==> src/rtl/snn_step_scheduler.sv <==
// snn_step_scheduler: configures every neuron block, then runs TS steps of
// per-block updates followed by one spike exchange, with timeout and halt.
module snn_step_scheduler #(
  parameter int N       = 2,
  parameter int T       = 2,
  parameter int TS      = 5,
  parameter int TIMEOUT = 1024,
  parameter int TSW     = $clog2(TS + 1),
  parameter int BW      = (T > 1) ? $clog2(T) : 1
) (
  input  logic           aclk,
  input  logic           reset,
  input  logic           run,
  input  logic           halt,
  output logic [T-1:0]   cfg_req,
  input  logic [T-1:0]   cfg_ack,
  output logic [T-1:0]   blk_start,
  input  logic [T-1:0]   blk_done,
  output logic           xchg_start,
  input  logic           xchg_done,
  output logic [TSW-1:0] time_step,
  output logic [BW-1:0]  block_sel,
  output logic           busy,
  output logic           run_done,
  output logic           aborted,
  output logic           err_timeout
);
  localparam int CW = $clog2(TIMEOUT);
  typedef enum logic [2:0] {IDLE, CFG, UPD, WAIT, XCHG, XWAIT, DONE} state_t;
  state_t         state, state_n;
  logic [CW-1:0]  tmo;
  logic [BW-1:0]  bsel_n;
  logic [TSW-1:0] ts_n;
  logic           err_n, abort, ack, last, expired;
  if (N < 1 || T < 1 || TS < 1 || TIMEOUT < 3) begin : g_bad_params
    $error("snn_step_scheduler: invalid parameters");
  end
  assign last    = block_sel == BW'(T - 1);
  // the wait is abandoned on the edge where the counter would reach TIMEOUT-1
  assign expired = tmo == CW'(TIMEOUT - 2);
  always_comb begin
    state_n = state;
    bsel_n  = block_sel;
    ts_n    = time_step;
    err_n   = err_timeout;
    abort   = 1'b0;
    ack     = 1'b0;
    case (state)
      IDLE: if (run) begin
        state_n = CFG;
        bsel_n  = '0;
        ts_n    = '0;
        err_n   = 1'b0;
      end
      CFG: begin
        ack = cfg_ack[block_sel];
        if (ack) begin
          state_n = last ? UPD : CFG;
          bsel_n  = last ? '0 : block_sel + 1'b1;
        end
      end
      UPD: state_n = WAIT;
      WAIT: begin
        ack = blk_done[block_sel];
        if (ack) begin
          state_n = last ? XCHG : UPD;
          bsel_n  = last ? block_sel : block_sel + 1'b1;
        end
      end
      XCHG: state_n = XWAIT;
      XWAIT: begin
        ack = xchg_done;
        if (ack) begin
          bsel_n  = '0;
          ts_n    = time_step + 1'b1;
          state_n = (ts_n == TSW'(TS)) ? DONE : UPD;
        end
      end
      DONE: state_n = IDLE;
      default: state_n = IDLE;
    endcase
    if ((state == CFG || state == WAIT || state == XWAIT) && !ack && expired) begin
      state_n = IDLE;
      err_n   = 1'b1;
    end
    // halt overrides any ack or timeout seen in the same cycle
    if (state != IDLE && halt) begin
      state_n = IDLE;
      bsel_n  = block_sel;
      ts_n    = time_step;
      err_n   = err_timeout;
      abort   = 1'b1;
    end
  end
  always_ff @(posedge aclk) begin
    if (reset) begin
      state       <= IDLE;
      tmo         <= '0;
      block_sel   <= '0;
      time_step   <= '0;
      err_timeout <= 1'b0;
      cfg_req     <= '0;
      blk_start   <= '0;
      xchg_start  <= 1'b0;
      busy        <= 1'b0;
      run_done    <= 1'b0;
      aborted     <= 1'b0;
    end else begin
      state       <= state_n;
      tmo         <= (state_n != state || ack || state == IDLE) ? '0 : tmo + 1'b1;
      block_sel   <= bsel_n;
      time_step   <= ts_n;
      err_timeout <= err_n;
      cfg_req     <= (state_n == CFG) ? T'(1) << bsel_n : '0;
      blk_start   <= (state_n == UPD) ? T'(1) << bsel_n : '0;
      xchg_start  <= state_n == XCHG;
      busy        <= state_n != IDLE;
      run_done    <= state_n == DONE;
      aborted     <= abort;
    end
  end
  assert property (@(posedge aclk) disable iff (reset) $onehot0(cfg_req) && $onehot0(blk_start));
endmodule

==> config.mk <==
export PLATFORM = ihp-sg13g2
export DESIGN_NAME = snn_step_scheduler
export DESIGN_NICKNAME = d
export VERILOG_FILES = /design/src/rtl/snn_step_scheduler.sv
export SDC_FILE = /design/constraint.sdc
export NUM_CORES = 1
export LEC_CHECK = 0
export BUFFER_PORTS_ARGS = -buffer_cell sg13g2_buf_2
export CORE_UTILIZATION = 56
export CTS_CLUSTER_DIAMETER = 40
export DETAILED_ROUTE_END_ITERATION = 8
export GPL_TIMING_DRIVEN = 1
export PLACE_DENSITY = 0.86
export SLEW_MARGIN = 20
export SYNTH_ARGS = -nofsm -noshare
export SYNTH_HDL_FRONTEND = slang
export SYNTH_SLANG_ARGS = --single-unit
==> constraint.sdc <==
create_clock -name aclk -period 1.3 [get_ports aclk]
set_clock_uncertainty 0.15 [all_clocks]
set_input_delay 0.065 -clock aclk [delete_from_list [all_inputs] [get_ports aclk]]
set_output_delay 0.065 -clock aclk [all_outputs]
set_load 0.03 [all_outputs]
Yosys cells after proc, flatten, opt, wreduce, memory -nomap -nowiden

Index checks and enable logic that the tools add are counted.
Widths: inputs -> output; s select.

Flip-flop bits (word level): 26
Bits in latches: 0
RAM bits: 0
ROM bits: 0
Output and inout bits: 13
Memories kept: 0

$add $sub $neg: 3
Multiply operators: 0
Divide/modulo/power cells: 0
$lt $le $gt $ge: 1
Eq/ne operators: 14
Shifts and indexed selects: 1
Multiplexer cells: 30
Bitwise gates (word level): 3
Reductions and logical operators: 19

Operators with widths:

| operator              | count |
|---|---|
| $mux 3                | 10 |
| $pmux 3 s6            | 1 |
| $eq 3x3->1 const B    | 5 |
| $mux 1                | 15 |
| $add 10x1->10 const B | 1 |
| $eq 10x10->1 const B  | 1 |
| $eq 3x2->1 const B    | 3 |
| $eq 3x1->1 const B    | 2 |
| $pmux 3 s2            | 1 |
| $reduce_bool 2->1     | 3 |
| $reduce_bool 3->1     | 2 |
| $reduce_or 2->1       | 3 |
| $logic_or 1x1->1      | 4 |
| $ne 2x2->1 const B    | 2 |
| $pmux 1 s4            | 1 |
| $reduce_and 4->1      | 1 |
| $add 3x1->3 const B   | 1 |
| $logic_and 1x1->1     | 3 |
| $logic_not 3->1       | 1 |
| $ne 3x3->1            | 1 |
| $not 1->1             | 3 |
| $pmux 1 s3            | 1 |
| $reduce_and 3->1      | 1 |
| $lt 1x2->1 const B    | 1 |
| 4 further kinds       | 4 |

Depth between registers and ports, before layout

Gate-level depths: netlist (run 1).

Depth after elaboration: 12
Depth in mapped cells: 8
Mapped depth without buffers: 6

Worst setup path after synthesis (run 1)

OpenSTA, ideal clock, no wires.

Kind: register to register
From: reg block_sel
To: reg blk_start[0]
Setup time: 122 ps
Arrival time: 1,050 ps
Required time: 1,028 ps
Setup slack: -21 ps
Stages on the path, launching flop included: 7
Path buffers: 0
Period minus slack after synthesis: 1,321 ps
Cells stage by stage: dfrbpq_1 -> nand3b_1 -> a21o_1 -> a221oi_1 -> nand2_2 -> nor3_2 -> nor2b_1

Cells in the longest elaborated chain, start to end: 11
Elaborated cells between the ends (all ways): 28
Classes of those cells: 1 x add/sub; 1 x eq/ne; 1 x shift; 20 x mux; 1 x bitwise; 4 x reduce/logical

RTL lines:

| item                                   | RTL line | source |
|---|---|---|
| start: declaration                     | 22       | `output logic [BW-1:0] block_sel,` |
| start signal: assignment               | 111      | `block_sel <= bsel_n;` |
| $mux 1 (on tied branches) (2 in a row) | 64, 56   |  |
| $pmux 1 s3                             | 48       | `case (state)` |
| $logic_not 1->1                        | 82       | `if ((state == CFG \|\| state == WAIT \|\| state == XWAIT) && !ack && expired) begin` |
| $logic_and 1x1->1 (2 in a row)         | 82       |  |
| $mux 3                                 | 82       |  |
| $mux 3                                 | 87       | `if (state != IDLE && halt) begin` |
| $eq 3x2->1                             | 115      | `blk_start <= (state_n == UPD) ? T'(1) << bsel_n : '0;` |
| $not 1->1 (no source line)             | n/a      |  |
| $reduce_or 2->1 (no source line)       | n/a      |  |
| end signal: assignment                 | 115      |  |
| end: declaration                       | 17       | `output logic [T-1:0] blk_start,` |

Several ways; a longest one is shown, not always the timed one. The select of a mux whose other input is x is not followed.
A chain may end at the register's enable or synchronous reset.

Worst setup path in the final report (run 1)

From: reg state[2]
To: reg blk_start[0]

Cells in the longest elaborated chain, start to end: 10
Elaborated cells between the ends (all ways): 27
Classes of those cells: 6 x eq/ne; 1 x shift; 10 x mux; 1 x bitwise; 9 x reduce/logical

RTL lines:

| item                                                       | RTL line | source |
|---|---|---|
| start: declaration                                         | 30       | `state_t state, state_n;` |
| start signal: assignment                                   | 109      | `state <= state_n;` |
| $eq 3x3->1 (tied with other cells)                         | 48, 82   |  |
| $pmux 1 s3 / $logic_or 1x1->1 (equally long branches)      | 48, 82   |  |
| $logic_not 1->1 / $logic_or 1x1->1 (equally long branches) | 82       |  |
| $logic_and 1x1->1 (2 in a row)                             | 82       |  |
| $mux 3                                                     | 82       |  |
| $mux 3                                                     | 87       |  |
| $eq 3x2->1                                                 | 115      |  |
| $not 1->1 (no source line)                                 | n/a      |  |
| $reduce_or 2->1 (no source line)                           | n/a      |  |

Several ways; a longest one is shown, not always the timed one.

==> results.sh, run 1 <==
export IMPL_fp_dieH_um=102.8
export IMPL_holdWs_ps=21.42
export IMPL_pin_count=22
export IMPL_finalPower_mw=1.512
export IMPL_nNetsFinal=261
export IMPL_ys_seq_elements=26
export IMPL_grt_pass1_wl_mm=8.229
export IMPL_fmax_mhz=694.6
export IMPL_power_density_nw_per_um2=438.1
export IMPL_port_buffers=21
export IMPL_ant_nets=0
export IMPL_drc=0
export IMPL_num_rows=17
export IMPL_crit_path_start="state[2]$_SDFF_PP0_"
export IMPL_gp_congestion=0.4892
export IMPL_num_vias=1457
export IMPL_metal4_length_um=844
export IMPL_drive_above_1_share_pct=29.76
export IMPL_ir_worst_vdd_mv=2.536
export IMPL_p_int_mw=1.243
export IMPL_final_min_clock_period_ps=1440
export IMPL_root_buffer="buf_2"
export IMPL_dpl_hpwl_mm=3.469
export IMPL_slew_violations=0
export IMPL_cts_tree="done"
export IMPL_swShare_pct=17.77
export IMPL_postSynthCellCount=157
export IMPL_yosysSeqAreaShare_pct=49.47
export IMPL_drv_fanout=0
export IMPL_relSlewSlack_pct=91.65
export IMPL_cts_sinks=26
export IMPL_h_tree_depth=2
export IMPL_finalHoldViolCount=0
export IMPL_synth_main_ff_cell="dfrbpq_1"
export IMPL_crit_type="reg -> reg"
export IMPL_overflow=0
export IMPL_clockBufferDepth=2
export IMPL_grt_max_degree=9
export IMPL_setup_viol=19
export IMPL_worst_slew_pin_transition_ps=209.3
export IMPL_initial_utilization_pct=59.62
export IMPL_cp_start_kind="flop"
export IMPL_worstHoldPathType="in -> reg"
export IMPL_synth_cell_types=30
export IMPL_worst_slack_ps=-139.7
export IMPL_hp_start="reset"
export IMPL_metal2_length_mm=2.742
export IMPL_cap_viol_max_count=0
export IMPL_pwr_share_clk_pct=16.6
export IMPL_rsz0062_at_grt="yes"
export IMPL_antennaDiodeCount=0
export IMPL_cts_buffers=5
export IMPL_violations="negative setup slack"
export IMPL_regToRegSetupSlack_ps=-140
export IMPL_syn_area_um2=2575
export IMPL_r2r_start="state[2]$_SDFF_PP0_"
export IMPL_antenna_found_initial=0
export IMPL_switchingPower_uw=268.7
export IMPL_wl_metal3_mm=2.164
export IMPL_status="finished, violations left"
export IMPL_reg2reg_to="blk_start[0]$_SDFF_PP0_"
export IMPL_arrival_ps=1380
export IMPL_reg2reg_depth=8
export IMPL_post_route_period_util_pct=110.7
export IMPL_seqPwrFrac_pct=72.4
export IMPL_finish_utilization_pct=79.92
export IMPL_dieArea_um2=10570
export IMPL_p_leak_nw=81.15
export IMPL_die_width_um=102.8
export IMPL_required_ps=1240
export IMPL_area_growth_pct=34.04
export IMPL_routed_wl_mm=5.754
export IMPL_clock_latency_ps=220
export IMPL_num_tap_cells=0
export IMPL_avgRoutedWirePerCell_um=22.83
export IMPL_grt_pass1_vias=1352
export IMPL_hold_depth=5
export IMPL_synth_warning_count=1
export IMPL_initialDrtViolationCount=111
export IMPL_first_pass_iters=4
export IMPL_worst_hold_path_endpoint="run_done$_SDFF_PP0_"
export IMPL_clkTransAtPathRegs_ps=70
export IMPL_core_region_area_um2=4318
export IMPL_p_comb_share_pct=11.0
export IMPL_path_max_fanout=7
export IMPL_grt_usage_pct=7.110
export IMPL_viasPerCell=5.782
export IMPL_crit_path_end_kind="flop"
export IMPL_syn_avg_cell_area_um2=16.40
-- power groups by stage --
| stage | Clock (mW) | Sequential (mW) | Combinational (mW) |
|---|---|---|---|
| after global routing | 0.289 | 1.09 | 0.180 |
| after global placement | 0 | 1.12 | 0.111 |
| final | 0.251 | 1.09 | 0.166 |
| after detailed placement | 0 | 1.12 | 0.113 |
| after CTS | 0.253 | 1.09 | 0.135 |
| after floorplan | 0 | 1.12 | 0.0715 |
-- layout by cell type, fill, tap and decap left out, types with 2 or more instances in the layout --
cell type,n
buf_2,34
buf_1,32
tiehi,26
dfrbpq_1,22
nor2_2,13
nor2_1,10
inv_1,8
nor2b_1,8
a21oi_1,7
o21ai_1,7
nand3_1,7
nand2_1,7
and2_1,6
nand4_1,6
nor3_2,5
xor2_1,5
nand2b_1,4
a221oi_1,4
xnor2_1,4
dfrbpq_2,4
dlygate4sd3_1,4
nand2b_2,3
nor3_1,3
nor2b_2,3
or3_2,2
a21o_2,2
or2_1,2
a22oi_1,2
buf_4,2
-- stage by stage --
stage | setup slack, ps | std cells | setup TNS, ps | cell area [um^2]
floorplan | 60.29 | 182 | 0 | 2758
global placement | -4.449 | 218 | -10.63 | 3021
detailed placement | -50.28 | 218 | -330.1 | 3021
CTS | -5.346 | 240 | -9.928 | 3255
global route | -210.1 | 252 | -2595 | 3451
finish | -139.7 | 252 | -1516 | 3451
-- area by class of cell --
| cell class | instances | area [um^2] |
|---|---|---|
| tie cells | 26 | 188.7 |
| multi-input cells | 118 | 1272 |
| repair buffers | 68 | 613.3 |
| clock inverters | 2 | 10.89 |
| inverters | 7 | 39.92 |
| clock buffers | 5 | 45.36 |
| fillers | 148 | 867.3 |
| flip-flops and latches | 26 | 1281 |
-- critical path: stages, from the launching register on --
cell	delay, ps
dfrbpq_2	230
buf_1	100
nand2b_1	70
o21ai_1	90
a221oi_1	230
buf_2	160
nand2_2	70
nor3_2	120
nor2b_1	110
-- metal layers --
metal | vias up | part of all wire (%) | track usage, %
Metal1 | 717 | - | -
Metal2 | 636 | 48 | 19.35
Metal3 | 102 | 38 | 9.652
Metal4 | 2 | 15 | 0.9281
Metal5 | - | 0.035 | 0
-- worst max path at each step --
| stage | end | cells past startpoint |
|---|---|---|
| floorplan | blk_start[0]$_SDFF_PP0_ | 7 |
| global placement | tmo[5]$_SDFF_PP0_ | 5 |
| detailed placement | tmo[3]$_SDFF_PP0_ | 6 |
| CTS | cfg_req[1]$_SDFF_PP0_ | 6 |
| global route | blk_start[0]$_SDFF_PP0_ | 8 |
| finish | blk_start[0]$_SDFF_PP0_ | 8 |
-- sequential cells by signal (all words and copies together), names as in the netlist --
signal / count
block_sel: 1
busy: 1
tmo: 10
err_timeout: 1
aborted: 1
blk_start: 2
run_done: 1
state: 3
xchg_start: 1
time_step: 3
cfg_req: 2
-- cell usage after synthesis, drive strengths merged (2+ instances only) --
library cell | count | area (um^2)
a21o | 3 | 38.10
a21oi | 8 | 72.58
a221oi | 4 | 58.06
a22oi | 2 | 21.70
and2 | 7 | 63.50
buf | 5 | 92.53
dfrbpq | 26 | 1274
inv | 7 | 38.10
mux2 | 2 | 38.10
nand2 | 8 | 61.69
nand2b | 7 | 68.95
nand3 | 7 | 63.50
nand4 | 6 | 65.32
nor2 | 23 | 166.9
nor2b | 11 | 99.79
nor3 | 8 | 79.83
o21ai | 7 | 63.50
or2 | 3 | 29.03
or3 | 2 | 29.03
xnor2 | 4 | 58.06
xor2 | 5 | 72.58
-- cell families after synthesis --
kind of cell           after synthesis  synth area share [%]
AO/OA/AOI/OAI                       24                 9.863
XOR/XNOR                             9                 5.074
buffers and inverters               12                 5.074
flip-flops                          26                 49.47
multiplexers                         2                 1.480
other                                1                0.2819
AND/OR/NAND/NOR                     83                 28.75
-- what timing repair did --
item                                   in CTS  in global routing
pin swaps                                   4                 27
hold buffers                                4                  0
setup endpoints to repair                  17                 24
endpoints found under the hold margin       7                  0
setup buffers                              11                 25
resized for setup                           7                 31
Note: power is estimated with default switching activity, not from simulation.
==> inputs of run 2 (changes only) <==
--- a/config.mk
+++ b/config.mk
@@ -6,11 +6,13 @@
 export NUM_CORES = 1
 export LEC_CHECK = 0
 export BUFFER_PORTS_ARGS = -buffer_cell sg13g2_buf_2
+export CAP_MARGIN = 20
 export CORE_UTILIZATION = 56
 export CTS_CLUSTER_DIAMETER = 40
 export DETAILED_ROUTE_END_ITERATION = 8
 export GPL_TIMING_DRIVEN = 1
 export PLACE_DENSITY = 0.86
+export SKIP_LAST_GASP = 1
 export SLEW_MARGIN = 20
 export SYNTH_ARGS = -nofsm -noshare
 export SYNTH_HDL_FRONTEND = slang
==> run 2 against run 1 <==
Net effect: the run still ends with negative setup slack unresolved; final cell count unchanged; maximum frequency increased by 0.51%; utilization shrank 0.25 points; largest cell class unchanged.
==> results.sh, run 2 (synthesis results as in run 1) <==
export IMPL_setup_viol=21
export IMPL_max_stage_delay_ps=230
export IMPL_dpl_cell_area_um2=3021
export IMPL_cap_viol_max_count=0
export IMPL_use_metal2_pct=19.35
export IMPL_largest_reg_flops=10
export IMPL_routed_wl_mm=5.659
export IMPL_rsz0062_at_grt="yes"
export IMPL_fp_dieH_um=102.8
export IMPL_ff_latch_area_um2=1281
export IMPL_final_area_um2=3440
export IMPL_largest_register="tmo"
export IMPL_p_leak_nw=80.08
export IMPL_dpl_hpwl_mm=3.469
export IMPL_root_buffer="buf_2"
export IMPL_violations="negative setup slack"
export IMPL_initialDrtViolationCount=148
export IMPL_initial_utilization_pct=59.62
export IMPL_r2r_start="block_sel$_SDFF_PP0_"
export IMPL_multi_input_area_um2=1261
export IMPL_worst_hold_path_endpoint="busy$_SDFF_PP0_"
export IMPL_cts_sinks=26
export IMPL_worstHoldPathType="in -> reg"
export IMPL_clock_latency_ps=210
export IMPL_required_ps=1240
export IMPL_drv_fanout=0
export IMPL_final_common_cell="buf_2"
export IMPL_crit_path_end_kind="flop"
export IMPL_ant_nets=0
export IMPL_gr_usage_metal4_pct=0.9281
export IMPL_worst_slew_pin_transition_ps=199.9
export IMPL_finish_utilization_pct=79.66
export IMPL_crit_chain="and2_1 > o21ai_1 > a221oi_1 > buf_2 > nand2_2 > nor3_2 > nor2b_1"
export IMPL_area_growth_pct=33.62
export IMPL_h_tree_depth=2
export IMPL_path_max_fanout=5
export IMPL_grt_pass1_wl_mm=8.229
export IMPL_reg_top3="tmo (10), state (3), time_step (3)"
export IMPL_crit_type="reg -> reg"
export IMPL_crit_buf_inv=1
export IMPL_status="finished, violations left"
export IMPL_cp_start_kind="flop"
export IMPL_relSlewSlack_pct=92.03
export IMPL_die_width_um=102.8
export IMPL_ir_worst_vdd_mv=3.629
export IMPL_crit_family="simple AND/OR/NAND/NOR gates"
export IMPL_hp_start="reset"
export IMPL_cts_buffers=5
export IMPL_core_region_area_um2=4318
export IMPL_antenna_found_initial=0
export IMPL_grt_pass1_vias=1352
export IMPL_clockBufferDepth=2
export IMPL_grt_metal3_usage_pct=9.652
export IMPL_final_min_clock_period_ps=1432
export IMPL_post_route_period_util_pct=110.2
export IMPL_cts_tree="done"
export IMPL_slew_violations=0
export IMPL_num_vias=1463
export IMPL_pre_cts_ws_ps=-50.28
export IMPL_gp_congestion=0.4892
export IMPL_fillers=154
export IMPL_drive_above_1_share_pct=28.57
export IMPL_nNetsFinal=261
export IMPL_final_cell_mix="buf_2, buf_1, tiehi"
export IMPL_avgRoutedWirePerCell_um=22.46
export IMPL_cpMaxStageDelayCell="dfrbpq_2"
export IMPL_grt_busiest_layer="Metal2"
export IMPL_clkTransAtPathRegs_ps=80
export IMPL_num_rows=17
export IMPL_antennaDiodeCount=0
export IMPL_hold_depth=4
export IMPL_dieArea_um2=10570
export IMPL_reg2reg_to="blk_start[0]$_SDFF_PP0_"
export IMPL_grt_usage_pct=7.110
export IMPL_pin_count=22
export IMPL_first_pass_iters=4
export IMPL_power_density_nw_per_um2=437.4
export IMPL_overflow=0
export IMPL_viasPerCell=5.806
export IMPL_fmax_mhz=698.1
export IMPL_num_tap_cells=0
export IMPL_drc=0
export IMPL_regToRegSetupSlack_ps=-130
export IMPL_finalHoldViolCount=0
export IMPL_arrival_ps=1370
export IMPL_port_buffers=21
export IMPL_worst_slack_ps=-132.4
export IMPL_reg2reg_depth=7
export IMPL_grt_max_degree=9
-- run 2: changes by cell type in the layout (fill, tap and decap cells not counted) --
cell      delta
nand2b_2     -1
nand2b_1     +1
nor2_1       +1
and2_2       -1
nor2_2       -1
and2_1       +1
-- run 2: final cells by class --
| type | instances | area share [%] |
|---|---|---|
| sequential | 26 | 37.24 |
| inverter | 7 | 1.160 |
| clock buffer | 5 | 1.319 |
| tie | 26 | 5.485 |
| multi-input combinational | 118 | 36.66 |
| clock inverter | 2 | 0.3165 |
| timing repair buffer | 68 | 17.83 |
-- run 2: per-layer routing --
layer	wire, um	part of all wire, %
Metal5	20	0.35
Metal4	619	11
Metal3	2160	38
Metal2	2858	51
-- run 2: power breakdown --
group | switching [mW] | internal, mW
combinational | 0.0920 | 0.0724
clock | 0.163 | 0.0821
sequential | 0.00670 | 1.09
-- run 2: timing repair --
item	4_1_cts	5_1_grt
setup endpoints to repair	17	24
setup buffers	11	25
pin swaps	4	25
hold buffers	4	0
resized for setup	7	28
endpoints found under the hold margin	7	0
-- run 2: worst max path at each step --
| stage | start | cells after the start | endpoint | slack [ps] |
|---|---|---|---|---|
| CTS | block_sel$_SDFF_PP0_ | 6 | cfg_req[1]$_SDFF_PP0_ | -5 |
| finish | block_sel$_SDFF_PP0_ | 7 | blk_start[0]$_SDFF_PP0_ | -130 |
| global route | block_sel$_SDFF_PP0_ | 9 | tmo[3]$_SDFF_PP0_ | -200 |
| floorplan | state[2]$_SDFF_PP0_ | 7 | blk_start[0]$_SDFF_PP0_ | 60 |
| global placement | block_sel$_SDFF_PP0_ | 5 | tmo[5]$_SDFF_PP0_ | -4 |
| detailed placement | state[2]$_SDFF_PP0_ | 6 | tmo[3]$_SDFF_PP0_ | -50 |
-- run 2: through the flow --
step	power [mW]	std cells	hold slack (ps)	setup TNS [ps]
after floorplan	1.196	182	22.02	0
after global placement	1.228	218	99.57	-10.63
after detailed placement	1.231	218	102.4	-330.1
after CTS	1.481	240	11.77	-9.928
after global routing	1.556	252	18.61	-3264
final	1.505	252	29.11	-1833
-- run 2: worst min-delay path, cell delays in order --
cell,delay (ps)
buf_2,80
nand2b_1,80
a21o_2,100
a21oi_1,50
==> inputs of run 3 (changes only) <==
--- a/config.mk
+++ b/config.mk
@@ -5,7 +5,7 @@
 export SDC_FILE = /design/constraint.sdc
 export NUM_CORES = 1
 export LEC_CHECK = 0
-export BUFFER_PORTS_ARGS = -buffer_cell sg13g2_buf_2
+export BUFFER_PORTS_ARGS = -buffer_cell sg13g2_buf_1
 export CAP_MARGIN = 20
 export CORE_UTILIZATION = 56
 export CTS_CLUSTER_DIAMETER = 40
==> run 3 against run 2 <==
Net effect: the run still ends with negative setup slack unresolved; critical path depth is 2 higher; flip-flop and latch count stayed put; sequential share of layout area is 1.2 points higher; worst setup slack better by 32 ps; clock-buffer cell count is 1 higher; first-iteration DRC count is 0.68% higher; register-to-register slack better by 30 ps; clock power is 6% higher; critical endpoint is now state[0]$_SDFF_PP0_.
==> results.sh, run 3 (synthesis results as in run 1) <==
export IMPL_routed_wl_mm=5.417
export IMPL_violations="negative setup slack"
export IMPL_drv_fanout=0
export IMPL_core_region_area_um2=4318
export IMPL_fillers=169
export IMPL_num_tap_cells=0
export IMPL_fp_dieH_um=102.8
export IMPL_path_max_fanout=5
export IMPL_finalHoldViolCount=0
export IMPL_required_ps=1250
export IMPL_slew_violations=0
export IMPL_regToRegSetupSlack_ps=-100
export IMPL_pre_cts_ws_ps=-82.62
export IMPL_largest_reg_flops=10
export IMPL_pwr_share_clk_pct=17.2
export IMPL_clkTransAtPathRegs_ps=70
export IMPL_worstHoldPathType="in -> reg"
export IMPL_num_vias=1407
export IMPL_fin_cells=248
export IMPL_nNetsFinal=256
export IMPL_grt_pass1_vias=1319
export IMPL_h_tree_depth=2
export IMPL_clock_latency_ps=220
export IMPL_ir_worst_vdd_mv=3.789
export IMPL_dpl_hpwl_mm=3.442
export IMPL_cp_start_kind="flop"
export IMPL_holdWs_ps=64.75
export IMPL_die_width_um=102.8
export IMPL_crit_type="reg -> reg"
export IMPL_avgRoutedWirePerCell_um=21.84
export IMPL_r2r_start="block_sel$_SDFF_PP0_"
export IMPL_seqPwrFrac_pct=72.4
export IMPL_p_leak_nw=82.42
export IMPL_reg2reg_depth=9
export IMPL_clockBufferDepth=2
export IMPL_antenna_found_initial=0
export IMPL_ant_nets=0
export IMPL_setup_viol=13
export IMPL_worst_slack_ps=-100.6
export IMPL_root_buffer="buf_2"
export IMPL_hold_depth=4
export IMPL_arrival_ps=1350
export IMPL_dieArea_um2=10570
export IMPL_pin_count=22
export IMPL_cts_sinks=26
export IMPL_drc=0
export IMPL_worst_hold_path_endpoint="aborted$_SDFF_PP0_"
export IMPL_gp_congestion=0.4887
export IMPL_num_rows=17
export IMPL_switchingPower_uw=264.9
export IMPL_initialDrtViolationCount=149
export IMPL_relSlewSlack_pct=92.31
export IMPL_reg2reg_to="state[0]$_SDFF_PP0_"
export IMPL_first_pass_iters=4
export IMPL_rsz0062_at_grt="yes"
export IMPL_viasPerCell=5.673
export IMPL_p_int_mw=1.246
export IMPL_cap_viol_max_count=0
export IMPL_final_min_clock_period_ps=1401
export IMPL_area_growth_pct=29.39
export IMPL_dp_cells=220
export IMPL_swShare_pct=17.53
export IMPL_crit_path_end_kind="flop"
export IMPL_cts_tree="done"
export IMPL_hp_start="halt"
export IMPL_p_comb_share_pct=10.5
export IMPL_final_cell_mix="buf_1, tiehi, dfrbpq_1"
export IMPL_final_common_cell="buf_1"
export IMPL_largest_register="tmo"
export IMPL_antennaDiodeCount=0
export IMPL_fmax_mhz=714.0
export IMPL_grt_max_degree=9
export IMPL_power_density_nw_per_um2=453.6
export IMPL_post_route_period_util_pct=107.7
export IMPL_grt_usage_pct=6.972
export IMPL_drive_above_1_share_pct=18.55
export IMPL_worst_slew_pin_transition_ps=192.8
export IMPL_overflow=0
export IMPL_grt_pass1_wl_mm=8.028
export IMPL_final_area_um2=3331
export IMPL_status="finished, violations left"
export IMPL_initial_utilization_pct=59.62
export IMPL_reg_top3="tmo (10), state (3), time_step (3)"
export IMPL_cts_buffers=5
export IMPL_port_buffers=21
export IMPL_dpl_cell_area_um2=2985
run 3: worst max-delay path by stage:
stage	from	to	slack [ps]	cells after the start
2_1_floorplan	state[2]$_SDFF_PP0_	blk_start[0]$_SDFF_PP0_	60	7
4_1_cts	state[2]$_SDFF_PP0_	cfg_req[0]$_SDFF_PP0_	-10	7
3_5_place_dp	state[2]$_SDFF_PP0_	cfg_req[0]$_SDFF_PP0_	-80	6
5_1_grt	block_sel$_SDFF_PP0_	cfg_req[1]$_SDFF_PP0_	-160	8
6_report	block_sel$_SDFF_PP0_	state[0]$_SDFF_PP0_	-100	9
3_3_place_gp	state[2]$_SDFF_PP0_	tmo[2]$_SDFF_PP0_	-7	8
run 3: power groups by stage:
| stage | combinational (mW) | sequential, mW | clock (mW) |
|---|---|---|---|
| after floorplan | 0.0715 | 1.12 | 0 |
| after global placement | 0.112 | 1.12 | 0 |
| after detailed placement | 0.115 | 1.12 | 0 |
| after CTS | 0.131 | 1.09 | 0.268 |
| after global routing | 0.174 | 1.09 | 0.297 |
| final | 0.158 | 1.09 | 0.259 |
run 3: cell type report:
| cell class | count | area (um^2) | share of cell area, % |
|---|---|---|---|
| tie | 26 | 188.7 | 5.664 |
| multi-input combinational | 118 | 1234 | 37.04 |
| clock inverter | 2 | 10.89 | 0.3268 |
| timing repair buffer | 63 | 524.4 | 15.74 |
| inverter | 7 | 39.92 | 1.198 |
| clock buffer | 6 | 52.62 | 1.580 |
| sequential | 26 | 1281 | 38.45 |
run 3: worst max-delay path, cell delays in order (launching register included):
cell	delay, ps
dfrbpq_2	220
buf_1	80
nand2b_1	130
nor2_1	100
a221oi_1	90
buf_2	110
a21o_2	170
buf_1	80
or2_2	140
inv_2	30
run 3: layer usage:
metal,GRT usage [%],up-vias,routed length [um]
Metal1,-,706,-
Metal2,19.44,587,2559
Metal3,9.618,112,2020
Metal4,0.2320,2,827
Metal5,0,-,11
run 3: per-stage QoR:
| step | setup TNS, ps | power [mW] | utilization [%] |
|---|---|---|---|
| 2_1_floorplan | 0 | 1.196 | - |
| 3_5_place_dp | -598.6 | 1.232 | 69.12 |
| 3_3_place_gp | -11.96 | 1.229 | 69.12 |
| 5_1_grt | -2515 | 1.561 | 77.14 |
| 6_report | -788.7 | 1.511 | 77.14 |
| 4_1_cts | -14.50 | 1.493 | 73.78 |
run 3: repair_timing:
action / in CTS / in global routing
setup buffers: 6 / 11
pin swaps: 6 / 18
endpoints found under the hold margin: 3 / 0
gates resized for setup: 12 / 17
endpoints found under the setup margin: 20 / 24
hold buffers: 3 / 0
